<file path="src/rtl/fetch_queue.sv">
`default_nettype none
// ============================================================================
// Module   : fetch_queue
// Function : PC generator feeding a single-cycle instruction memory, with a
//            DEPTH-entry {pc, instr} FIFO towards decode, redirect and HALT stop.
// Revision : 1.0
// ============================================================================
module fetch_queue #(
  parameter int          DEPTH    = 4,
  parameter logic [15:0] RESET_PC = 16'h0000,
  parameter logic [15:0] PC_INC   = 16'd1,
  parameter logic [4:0]  HALT_OPC = 5'b00000
) (
  input  logic        clk,
  input  logic        rst,
  output logic [15:0] imem_addr,
  output logic        imem_en,
  output logic        imem_wr,
  input  logic [15:0] imem_rdata,
  input  logic        redirect,
  input  logic [15:0] redirect_pc,
  output logic        out_valid,
  input  logic        out_ready,
  output logic [15:0] out_instr,
  output logic [15:0] out_pc,
  output logic [15:0] out_pc_next,
  output logic        halted
);

  localparam int                 c_ptr_w   = $clog2(DEPTH);
  localparam logic [c_ptr_w:0]   c_depth   = (c_ptr_w + 1)'(DEPTH);
  localparam logic [c_ptr_w:0]   c_cnt_one = 1;
  localparam logic [c_ptr_w-1:0] c_ptr_one = 1;

  logic [15:0]        r_pc;
  logic [c_ptr_w:0]   r_count;
  logic [c_ptr_w-1:0] r_wr_ptr;
  logic [c_ptr_w-1:0] r_rd_ptr;
  logic               r_stop;
  logic [15:0]        r_fifo_instr [DEPTH];
  logic [15:0]        r_fifo_pc    [DEPTH];

  logic w_pop;
  logic w_fetch;
  logic w_is_halt;

  assign w_is_halt = (imem_rdata[15:11] == HALT_OPC);
  assign w_pop     = out_valid & out_ready & ~redirect;
  // A full queue may still fetch when the head leaves in the same cycle.
  assign w_fetch   = ~rst & ~redirect & ~r_stop & ((r_count < c_depth) | w_pop);

  assign imem_addr   = r_pc;
  assign imem_en     = w_fetch;
  assign imem_wr     = 1'b0;
  assign out_valid   = ~rst & (r_count != '0);
  assign out_instr   = r_fifo_instr[r_rd_ptr];
  assign out_pc      = r_fifo_pc[r_rd_ptr];
  assign out_pc_next = r_fifo_pc[r_rd_ptr] + PC_INC;
  assign halted      = ~rst & r_stop & (r_count == '0);

  always_ff @(posedge clk) begin
    if (rst) begin
      r_pc     <= RESET_PC;
      r_count  <= '0;
      r_wr_ptr <= '0;
      r_rd_ptr <= '0;
      r_stop   <= 1'b0;
    end else if (redirect) begin
      r_pc     <= redirect_pc;
      r_count  <= '0;
      r_wr_ptr <= '0;
      r_rd_ptr <= '0;
      r_stop   <= 1'b0;
    end else begin
      if (w_fetch) begin
        r_wr_ptr <= r_wr_ptr + c_ptr_one;
        // A HALT word is kept, but the PC stays parked on it.
        if (w_is_halt) r_stop <= 1'b1;
        else           r_pc   <= r_pc + PC_INC;
      end
      if (w_pop) r_rd_ptr <= r_rd_ptr + c_ptr_one;
      case ({w_fetch, w_pop})
        2'b10:   r_count <= r_count + c_cnt_one;
        2'b01:   r_count <= r_count - c_cnt_one;
        default: r_count <= r_count;
      endcase
    end
  end

  always_ff @(posedge clk) begin
    if (w_fetch) begin
      r_fifo_instr[r_wr_ptr] <= imem_rdata;
      r_fifo_pc[r_wr_ptr]    <= r_pc;
    end
  end

endmodule
`default_nettype wire

</file>
<file path="config.mk">
export PLATFORM = asap7
export DESIGN_NAME = fetch_queue
export DESIGN_NICKNAME = d
export VERILOG_FILES = /design/src/rtl/fetch_queue.sv
export SDC_FILE = /design/constraint.sdc
export NUM_CORES = 1
export LEC_CHECK = 0
export BUFFER_PORTS_ARGS = -buffer_cell BUFx4_ASAP7_75t_R
export CORE_MARGIN = 2
export CORE_UTILIZATION = 59
export CORNER = TC
export DETAILED_ROUTE_END_ITERATION = 12
export HOLD_SLACK_MARGIN = 10.0
export PLACE_DENSITY_LB_ADDON = 0.1
export RECOVER_POWER = 25
export REMOVE_ABC_BUFFERS = 1
export SYNTH_ARGS = -nofsm -noshare
export SYNTH_HDL_FRONTEND = slang
export SYNTH_SLANG_ARGS = --single-unit
</file>
<file path="constraint.sdc">
# times in ps, capacitances in fF
create_clock -name clk -period 420 [get_ports clk]
set_input_delay 84 -clock clk [delete_from_list [all_inputs] [get_ports clk]]
set_output_delay 84 -clock clk [all_outputs]
set_load 2 [all_outputs]
</file>
==> summary.md, run 1 <==
| Metric | Value |
|---|---|
| CP delay by family, top | simple AND/OR/NAND/NOR gates |
| Final WL | ~2500 um |
| Seq/Total Area, Yosys | 0.407 |
| Cell count after synthesis | 894 |
| Final Hold Fails | 0 |
| Fin crit period | approximately 490 ps |
| FILL cells | 946 |
| Post-Syn Area per Cell | around 0.12 um2 |
| Die Width | approximately 18 um |
| Area of the multi-input gates | between 50 and 60 um2 |
| Worst-Skew Late Latency | approximately 84 ps |
| Top FF cell, synth | DFFHQNx1 |
| Crit share post-route | 1.18 |
| Total die area | between 300 and 400 um2 |
| Routed via count | roughly 8000 |
| Cell Pwr Density | about 10000 mW/mm2 |
| Area of the core | ~180 um2 |
| Sequential cell area | ~45 um2 |
| Worst-path clk slew | approximately 16 ps |
| Run status | finished with violations |
| Effective utilization at floorplan | 0.601 |
| Most common cell in the netlist | DFFHQNx1 |
| Number of I/O pins | roughly 100 |
| Worst slew pin tran | 156 ps |
| Post-route ant nets | 0 |
| NumNets Final | about 1000 |
| Finished Core Util | 0.723 |
| Clock Sinks | between 150 and 200 |
| Failing checks | negative setup slack |
| First-pass GRT wire length | between 3000 and 4000 um |
| Count of pins over their slew limit | 0 |
| Synth warn | 1 |
| Worst EP required | between 300 and 400 ps |
| WHS | around 25 ps |
| CP cell instances | BUFx12f -> NAND2x1 -> OA211x2 -> AO21x1 -> AND4x2 -> AND4x1 -> XOR2x1 -> BUFx4f |
| Overall power | between 1 and 1.5 mW |
| Max incr delay on CP | just over 80 ps |
| Unrepaired setup endpoints after global routing | true |
| Placed Area | between 100 and 150 um2 |
| HPWL after DPL | ~1700 um |
| Worst path arrival time | 410 ps |
| CP bufs+invs | 2 |
| Setup ws final | -74.1 ps |
| Min-delay worst type | input pin to flip-flop |
| Final setup fails | 30 |
| Final Wtd Congestion | between 0.5 and 0.6 |
| Router iterations before antenna repair | 4 |
| Crit-path max FO | 30 |
| VDD IR max | around 3.5 mV |
| Crit path kind | flip-flop to primary output |
| Number of buffers created by CTS | 17 |
| Pin count of the biggest net entering global routing | 45 |
| Register bit total from synthesis | ~150 |
| Ant diodes | 0 |
| CTS H-Tree Depth | 4 |
| CP startpoint kind | flip-flop |
| Max clock buf depth | 2 |
| Static leakage | 137 nW |
| P&R area growth vs syn | 20.2% |
| Slowest CP cell | DFFHQNx3 |
| Max Fclk | 2.02 GHz |
| Top post-synthesis cells by count | 154 x DFFHQNx1, 127 x AO21x1, 112 x NAND2x1 |
| Area share of the largest cell type after synthesis | 0.407 |
| FP Rows | 50 |
| Max_cap viols | 0 |
| Root Buffer Master | BUFx4 |
| WL per Instance | roughly 2.2 um |
| Via/cell ratio | slightly above 7 |
| Vert. Die Dim | about 18 um |
| Skew final | 5.36 ps |
| Leading area contributor after synthesis | DFFHQNx1 |
| # DRC | 0 |
| Port buffer count | between 100 and 150 |
| Global route overflow | 0 |
| First DRT Iteration DRCs | 170 |
| GRT Total Usage | 0.0914 |
| Main area contributors after synthesis | DFFHQNx1 41%, AO21x1 10%, NAND2x1 8.9%, OA21x2 7.0%, NOR2x1 5.9% |
| Post-synth ARST share | 0 |
| Vias in the first global route | ~7300 |
| Crit. End Element | primary output |
| Slew margin rel. | 0.514 |
| Mapped cell area | roughly 110 um2 |
| CTS tree | built |
| Yosys cell types | 36 |
| Layout cell share with drive strength beyond 1 | 0.387 |
| Final instance area | 133 um2 |
-- final cells by class --
| type | count | area share |
|---|---|---|
| Clock buffer | 28 | 0.0491 |
| Tie cell | 1 | 0.000330 |
| Tap cell | 100 | 0.0220 |
| Sequential cell | 154 | 0.339 |
| Timing Repair Buffer | 152 | 0.139 |
| Inverter | 91 | 0.0301 |
| Multi-Input combinational cell | 575 | 0.419 |
| Clock inverter | 3 | 0.00198 |
-- kinds of logic (layout without fill, tap and decap cells) --
family	after synthesis	in the layout	synth area share
other cells	1	1	0.000396
buf+inv	164	274	0.0921
xor+xnor	18	18	0.0267
flops	154	154	0.407
simple gates	289	289	0.233
compound gates	268	268	0.241
-- registers in the layout (all words and copies together), names as in the netlist, named ones only --
signal        cells
r_fifo_instr     64
r_fifo_pc        64
imem_addr        16
r_count           3
r_rd_ptr          2
r_wr_ptr          2
r_stop            1
-- per-layer routing --
| layer | global-route usage | routed length (um) | vias to the layer above |
|---|---|---|---|
| M1 | - | - | 3105 |
| M2 | 0.204 | 963 | 4366 |
| M3 | 0.187 | 1200 | 464 |
| M4 | 0.0285 | 232 | 95 |
| M5 | 0.0234 | 72 | 0 |
| M6 | 0 | 0 | 0 |
| M7 | 0 | 0 | - |
-- worst register-to-register path: cells and delay by family, from the launching register on --
| kind | cells | stage delay [ps] |
|---|---|---|
| buf+inv | 2 | 86 |
| simple gates | 3 | 119 |
| flops | 1 | 67 |
| compound gates | 2 | 63 |
-- worst paths after layout --
kind / from / endpoint / slack [ps] / cells past startpoint
worst min-delay path: rst / imem_addr[5] / 25 / 2
worst min register to register: r_fifo_instr[0][6] / r_fifo_instr[0][6] / 66 / 2
worst max-delay path: flip-flop / out_pc_next[14] / -74 / 8
worst max register to register: r_count[2] / r_fifo_instr[2][10] / 78 / 7
-- timing repair --
| action | in CTS | in global routing |
|---|---|---|
| resized for setup | 59 | 43 |
| hold buffers | 0 | 0 |
| endpoints found under the setup margin | 26 | 37 |
| pin swaps | 25 | 9 |
| setup buffers | 7 | 2 |
| gates cloned | 1 | 8 |
-- metrics by stage --
stage	TNS [ps]	setup WS [ps]	cells
floorplan	-13033	-379	821
global placement	0	11.6	1057
detailed placement	0	8.28	1057
CTS	-1066	-70.6	1096
global route	-1238	-83.8	1104
finish	-924	-74.1	1104
-- cell usage in the layout (no fill, tap or decap), types with 2 or more instances in the layout --
cell	instances
DFFHQNx1	153
AO21x1	126
NAND2x1	110
INVx1	90
OA21x2	76
BUFx4	74
NOR2x1	73
OA211x2	47
AND2x2	45
BUFx6f	27
BUFx10	20
BUFx4f	20
AND3x1	19
BUFx3	16
OR2x2	12
OR3x1	12
XOR2x2	10
BUFx12f	10
AOI21x1	8
BUFx2	7
BUFx24	5
OR4x1	4
XNOR2x2	4
AO32x1	4
NAND2x2	3
OA222x2	2
AND5x1	2
XOR2x1	2
OR5x1	2
AO22x1	2
XNOR2x1	2
INVx3	2
-- where the power goes --
part / switching (mW) / leakage, nW / internal, mW / total (mW)
Clock: 0.169 / 10.3 / 0.332 / 0.502
Sequential: 0.0431 / 34.5 / 0.524 / 0.567
Combinational: 0.123 / 91.8 / 0.183 / 0.307
No activity file was read; power rests on OpenSTA's default activity.
==> inputs of run 2 (changes only) <==
==> constraint.sdc (replaced) <==
# times in ps, capacitances in fF
create_clock -name clk -period 480 [get_ports clk]
set_input_delay 96 -clock clk [delete_from_list [all_inputs] [get_ports clk]]
set_output_delay 96 -clock clk [all_outputs]
set_load 2 [all_outputs]
==> run 2 against run 1 <==
The run still ends with negative setup slack unresolved. Cell count fell by 1.6%. Clock-buffer cell count fell by 1. Critical endpoint is now out_pc_next[15]. Worst setup slack improved by 47 ps. Combinational power fell by 17%. Sequential cell count did not move. Highest routed layer unchanged. Critical path type unchanged. Largest power group unchanged. Largest cell class unchanged. Total power fell by 17%. Via count fell by 2.3%. Utilization fell by 2.5 points. Critical path depth rose by 1. Routed wire length fell by 4.3%. Register-to-register slack improved by 52 ps. Sequential power fell by 13%.
==> summary.md, run 2 (synthesis gave the netlist of run 1 again) <==
| Metric | Value |
|---|---|
| Fin crit period | a little over 500 ps |
| Final instance area | 128 um2 (-3.5%) |
| Number of I/O pins | 104 (unchanged) |
| Reg2Reg Capture Point | r_fifo_instr[3][4] |
| Worst EP required | 384 ps (+48 ps) |
| Max Fclk | between 1.5 and 2 GHz |
| CTS H-Tree Depth | 4 (unchanged) |
| # DRC | 0 (unchanged) |
| Crit share post-route | 1.06 |
| First-pass GRT wire length | 3670 um (-2.5%) |
| Unrepaired setup endpoints after global routing | true |
| Place WS | 39.7 ps (+31.4 ps) |
| Effective utilization at floorplan | 0.601 (unchanged) |
| Via/cell ratio | 7.23 (-0.66%) |
| Vias in the first global route | 7190 (-2.0%) |
| Hold depth | 2 (unchanged) |
| First DRT Iteration DRCs | 99 (-42%) |
| FP Rows | 50 (unchanged) |
| Port buffer count | 102 (unchanged) |
| NumNets Final | 1009 (-1.8%) |
| Router iterations before antenna repair | 4 (unchanged) |
| WHS | 36.9 ps (+12.0 ps) |
| Skew final | 5.29 ps (-0.0672 ps) |
| CTS tree | built |
| CP cell instances | BUFx8 -> NAND2x1 -> OA211x2 -> AO21x2 -> BUFx3 -> AND5x1 -> AND3x1 -> XOR2x2 -> BUFx4f |
| Global route overflow | 0 (unchanged) |
| Clock Sinks | 154 (unchanged) |
| Reg2reg start | r_count[2] |
| Max clock buf depth | 2 (unchanged) |
| P&R area growth vs syn | 16.0% |
| Worst slew pin tran | 217 ps (+61.4 ps) |
| Crit. End Element | primary output |
| Failing checks | negative setup slack |
| Static leakage | 126 nW (-8.1%) |
| Max incr delay on CP | 88 ps (+5 ps) |
| Switch Pwr | 0.289 mW (-14%) |
| Count of pins over their slew limit | 0 (unchanged) |
| Final Hold Fails | 0 (unchanged) |
| Cell Pwr Density | 8910 mW/mm2 (-14%) |
| Logic pwr share | 0.223 (about the same) |
| Post-route ant nets | 0 (unchanged) |
| Min-delay worst type | input pin to flip-flop |
| Sw frac | 0.253 (+0.00912) |
| Int Pwr | 0.852 mW (-18%) |
| Endpoint, Worst Hold | imem_addr[5] |
| CP startpoint kind | flip-flop |
| Placed Area | 119 um2 (-1.3%) |
| Ant diodes | 0 (unchanged) |
| Vert. Die Dim | 17.7 um (unchanged) |
| WL per Instance | 2.17 um (-2.8%) |
| Pin count of the biggest net entering global routing | 49 (+8.9%) |
| Worst R2R Setup Slack | 130 ps (+52 ps) |
| Hold_sp | rst |
| Area of the core | 184 um2 (unchanged) |
| Number of buffers created by CTS | 17 (unchanged) |
| Final Wtd Congestion | 0.555 (-3.8%) |
| Crit-path max FO | 7 (-77%) |
| Run status | finished with violations |
| Leading cell type in the layout, fill and taps excluded | DFFHQNx1 |
| Most frequent cells in the layout | 153 x DFFHQNx1, 125 x AO21x1, 111 x NAND2x1, 92 x BUFx4, 90 x INVx1 |
| Worst path arrival time | 412 ps (about the same) |
| Die Width | 17.7 um (unchanged) |
| Routed via count | 7847 (-2.3%) |
| Reg2Reg Depth | 6 (-1) |
| Clk pwr share | 0.342 (-0.023) |
| Reg power frac | 0.435 (+0.023) |
| Worst-path clk slew | 16 ps (about the same) |
| Final setup fails | 12 (-60%) |
| Crit path kind | flip-flop to primary output |
| HPWL after DPL | 1660 um (-3.6%) |
| Final WL | 2360 um (-4.3%) |
| Total die area | 313 um2 (unchanged) |
| Setup ws final | -27.6 ps (+46.6 ps) |
| Slowest CP cell | DFFHQNx3 |
| Slew margin rel. | 0.322 (-0.192) |
| GRT Total Usage | 0.0892 (-0.00216) |
| Root Buffer Master | BUFx4 |
| Worst-Skew Late Latency | 84 ps (about the same) |
| VDD IR max | 3.20 mV (-8.6%) |
| Max_cap viols | 0 (unchanged) |
| FILL cells | 966 (+2.1%) |
| Layout cell share with drive strength beyond 1 | 0.376 (-0.0112) |
[run 2: cell types whose count changed in the layout (fill, tap and decap cells not counted), sizes merged]
cell	before	now
BUF	180	160
INV	94	96
[run 2: critical path: cells and delay by family (launching register included)]
family,cells,cell delay (ps)
AND/OR/NAND/NOR,3,77
XOR/XNOR,1,29
buffers and inverters,3,82
flip-flops,1,88
AO/OA/AOI/OAI,2,49
[run 2: power by group through the flow]
| stage | logic, mW | clock network [mW] | registers (mW) |
|---|---|---|---|
| after floorplan | 0.172 | 0 | 0.503 |
| after global placement | 0.244 | 0 | 0.506 |
| after detailed placement | 0.247 | 0 | 0.507 |
| after CTS | 0.256 | 0.392 | 0.496 |
| after global routing | 0.267 | 0.404 | 0.498 |
| final | 0.255 | 0.390 | 0.496 |
[run 2: area by class of cell]
class                      instances  area (um2)  share of cell area
clock buffer                      27        5.50              0.0429
clock inverter                     5       0.467             0.00364
sequential                       154        44.9               0.351
tie                                1      0.0437            0.000341
timing repair buffer             133        14.7               0.114
multi-input combinational        575        55.6               0.434
inverter                          91        3.99              0.0312
tap                              100        2.92              0.0228
[run 2: worst max path at each step]
stage / from / depth (start not counted) / end
3_5_place_dp: flip-flop / 8 / out_pc_next[14]
5_1_grt: flip-flop / 8 / out_pc_next[14]
4_1_cts: flip-flop / 8 / out_pc_next[14]
6_report: flip-flop / 9 / out_pc_next[15]
3_3_place_gp: flip-flop / 8 / out_pc_next[14]
2_1_floorplan: flip-flop / 5 / out_pc_next[14]
[run 2: routing by layer]
| metal | wire [um] | up-vias | share of wire | GRT usage |
|---|---|---|---|---|
| M1 | - | 3069 | - | - |
| M2 | 922 | 4249 | 0.39 | 0.202 |
| M3 | 1160 | 452 | 0.49 | 0.179 |
| M4 | 220 | 77 | 0.093 | 0.0295 |
| M5 | 61 | 0 | 0.026 | 0.0226 |
| M6 | 0 | 0 | 0 | 0 |
| M7 | 0 | - | 0 | 0 |
[run 2: through the flow]
| stage | setup TNS, ps | util | total power [mW] | cells |
|---|---|---|---|---|
| finish | -269 | 0.697 | 1.14 | 1086 |
| global route | -411 | 0.697 | 1.17 | 1086 |
| CTS | -247 | 0.697 | 1.14 | 1084 |
| detailed placement | 0 | 0.650 | 0.754 | 1040 |
| global placement | 0 | 0.650 | 0.750 | 1040 |
| floorplan | -10729 | - | 0.676 | 821 |
[run 2: timing repair]
action,4_1_cts,5_1_grt
gates resized for setup,40,1
setup endpoints to repair,12,13
cloned,5,0
setup buffers,7,2
pin swaps,15,6
hold buffers,0,0
==> inputs of run 3 (changes only) <==
--- a/config.mk
+++ b/config.mk
@@ -5,15 +5,17 @@
 export SDC_FILE = /design/constraint.sdc
 export NUM_CORES = 1
 export LEC_CHECK = 0
+export ABC_AREA = 0
 export BUFFER_PORTS_ARGS = -buffer_cell BUFx4_ASAP7_75t_R
 export CORE_MARGIN = 2
-export CORE_UTILIZATION = 59
+export CORE_UTILIZATION = 53
 export CORNER = TC
 export DETAILED_ROUTE_END_ITERATION = 12
 export HOLD_SLACK_MARGIN = 10.0
 export PLACE_DENSITY_LB_ADDON = 0.1
 export RECOVER_POWER = 25
 export REMOVE_ABC_BUFFERS = 1
+export SKIP_CTS_REPAIR_TIMING = 1
 export SYNTH_ARGS = -nofsm -noshare
 export SYNTH_HDL_FRONTEND = slang
 export SYNTH_SLANG_ARGS = --single-unit
==> constraint.sdc (replaced) <==
# times in ps, capacitances in fF
create_clock -name clk -period 410 [get_ports clk]
set_input_delay 82 -clock clk [delete_from_list [all_inputs] [get_ports clk]]
set_output_delay 82 -clock clk [all_outputs]
set_load 2 [all_outputs]
==> run 3 against run 2 <==
The flow still finishes with violations (negative setup slack). Clock power rose by 23%. Cell count rose by 1.9%. Die area rose by 8.7%. Utilization fell by 4.0 points. Routed wire length rose by 5.8%. First-iteration DRC count rose by 57%. Clock skew rose by 0.91 ps.
==> summary.md, run 3 (synthesis gave the netlist of run 1 again) <==
| Metric | Value |
|---|---|
| Unrepaired setup endpoints after global routing | true |
| Fin crit period | between 400 and 500 ps |
| WL per Instance | 2.25 um (+3.8%) |
| Count of pins over their slew limit | 0 (unchanged) |
| Leading cell type in the layout, fill and taps excluded | DFFHQNx1 |
| Global route overflow | 0 (unchanged) |
| Pin count of the biggest net entering global routing | 53 (+8.2%) |
| Root Buffer Master | BUFx4 |
| Static leakage | 134 nW (+6.8%) |
| First-pass GRT wire length | 3710 um (+0.84%) |
| Final setup fails | 39 (+27) |
| M4 routed WL | 254 um (+15%) |
| Placed Area | 121 um2 (+1.5%) |
| Final Hold Fails | 0 (unchanged) |
| Vert. Die Dim | 18.4 um (+4.3%) |
| Worst slew pin tran | 159 ps (-57.9 ps) |
| Final instance count without filler cells | 1107 (+1.9%) |
| CP startpoint kind | flip-flop |
| Total die area | 340 um2 (+8.7%) |
| Die Width | 18.4 um (+4.3%) |
| Crit-path max FO | 7 (unchanged) |
| Cell Pwr Density | 10300 mW/mm2 (+16%) |
| Layout cell share with drive strength beyond 1 | 0.389 (+0.0126) |
| Max Fclk | approximately 2 GHz |
| Max_cap viols | 0 (unchanged) |
| First DRT Iteration DRCs | 155 (+57%) |
| Number of buffers created by CTS | 17 (unchanged) |
| FP Rows | 52 (+4.0%) |
| Router iterations before antenna repair | 4 (unchanged) |
| Final WL | 2500 um (+5.8%) |
| Vias in the first global route | 7180 (-0.14%) |
| # DRC | 0 (unchanged) |
| NumNets Final | 1026 (+1.7%) |
| DR WL M3 | 1210 um (+4.7%) |
| Setup ws final | -82.7 ps (-55.2 ps) |
| Worst EP required | 328 ps (-56 ps) |
| Crit path kind | flip-flop to primary output |
| Sequential cell area | 44.9 um2 (unchanged) |
| HPWL after DPL | 1730 um (+4.2%) |
| Clock Sinks | 154 (unchanged) |
| Ant diodes | 0 (unchanged) |
| Post-route ant nets | 0 (unchanged) |
| CTS tree | built |
| Failing checks | negative setup slack |
| Effective utilization at floorplan | 0.547 (-0.0535) |
| Worst-path clk slew | 18 ps (+2 ps) |
| Skew final | 6.20 ps (+0.908 ps) |
| Routed via count | 7965 (+1.5%) |
| FILL cells | 1054 (+9.1%) |
| Final instance area | 133 um2 (+3.4%) |
| Port buffer count | 102 (unchanged) |
| Worst R2R Setup Slack | 79 ps (-50 ps) |
| Area of the core | 202 um2 (+9.8%) |
| Total placed cells including tap cells | 1058 (+1.7%) |
| M2 Wirelength | 972 um (+5.4%) |
| Slew margin rel. | 0.503 (+0.181) |
| Crit share post-route | 1.20 |
| Via/cell ratio | 7.20 (-0.42%) |
| P&R area growth vs syn | 20.1% |
| Area of the multi-input gates | 56.0 um2 (+0.71%) |
| Worst-Skew Late Latency | 85 ps (about the same) |
| Min-delay worst type | input pin to flip-flop |
| Max clock buf depth | 2 (unchanged) |
| Number of I/O pins | 104 (unchanged) |
| VDD IR max | 4.18 mV (+30%) |
| Crit. End Element | primary output |
| Most frequent cells in the layout | 153 x DFFHQNx1, 126 x AO21x1, 112 x NAND2x1, 92 x BUFx4, 91 x INVx1 |
| Place WS | 5.43 ps (-34.2 ps) |
| Run status | finished with violations |
| Worst path arrival time | 411 ps (about the same) |
| GRT Total Usage | 0.0837 (-0.00553) |
| CTS H-Tree Depth | 4 (unchanged) |
| Final Wtd Congestion | 0.558 (+0.45%) |
-- run 3: cell count changes in the layout (fill, tap and decap cells not counted), moves of 2 or more --
cell          change
NOR2x2            +3
BUFx3            +10
INVx6             +2
BUFx24            +2
CKINVDCx5p33      +2
BUFx6f            +2
AND5x2            +2
BUFx2             -7
BUFx16f           +3
BUFx4f            +3
AND5x1            -2
NOR2x1            -3
-- run 3: cell type report --
type                       count  share of cell area
sequential                   154               0.339
tie                            1            0.000330
clock buffer                  22              0.0395
multi-input combinational    575               0.422
timing repair buffer         150               0.133
tap                          104              0.0229
clock inverter                10              0.0125
inverter                      91              0.0300
-- run 3: critical path: stages (launching register included) --
cell	delay, ps
DFFHQNx3	89
BUFx6f	30
BUFx16f	22
OA211x2	32
AO21x2	36
AND3x4	34
AND2x2	25
XOR2x2	33
BUFx4	24
-- run 3: final timing paths --
path,cells past startpoint,startpoint,endpoint
worst max-delay path,8,flip-flop,out_pc_next[9]
worst min-delay path,2,rst,imem_addr[5]
worst max register to register,6,r_count[2],r_fifo_pc[0][2]
worst min register to register,2,r_fifo_instr[0][8],r_fifo_instr[0][8]
-- run 3: layer usage --
layer | part of all wire | vias to the layer above | global-route usage
M1 | - | 3102 | -
M2 | 0.39 | 4301 | 0.193
M3 | 0.48 | 474 | 0.167
M4 | 0.10 | 88 | 0.0260
M5 | 0.024 | 0 | 0.0207
M6 | 0 | 0 | 0
M7 | 0 | - | 0
-- run 3: through the flow --
step	TNS (ps)	hold slack [ps]	total power, mW	util
2_1_floorplan	-13435	63.8	0.791	-
3_3_place_gp	0	64.9	0.888	0.601
3_5_place_dp	0	65.1	0.892	0.601
4_1_cts	-1759	18.9	1.36	0.635
5_1_grt	-1818	15.1	1.40	0.657
6_report	-1264	21.5	1.37	0.657
-- run 3: report_power, final --
part	internal, mW	switching, mW	leakage [nW]
clock network	0.287	0.194	9.31
logic	0.183	0.125	90.3
registers	0.536	0.0446	34.5
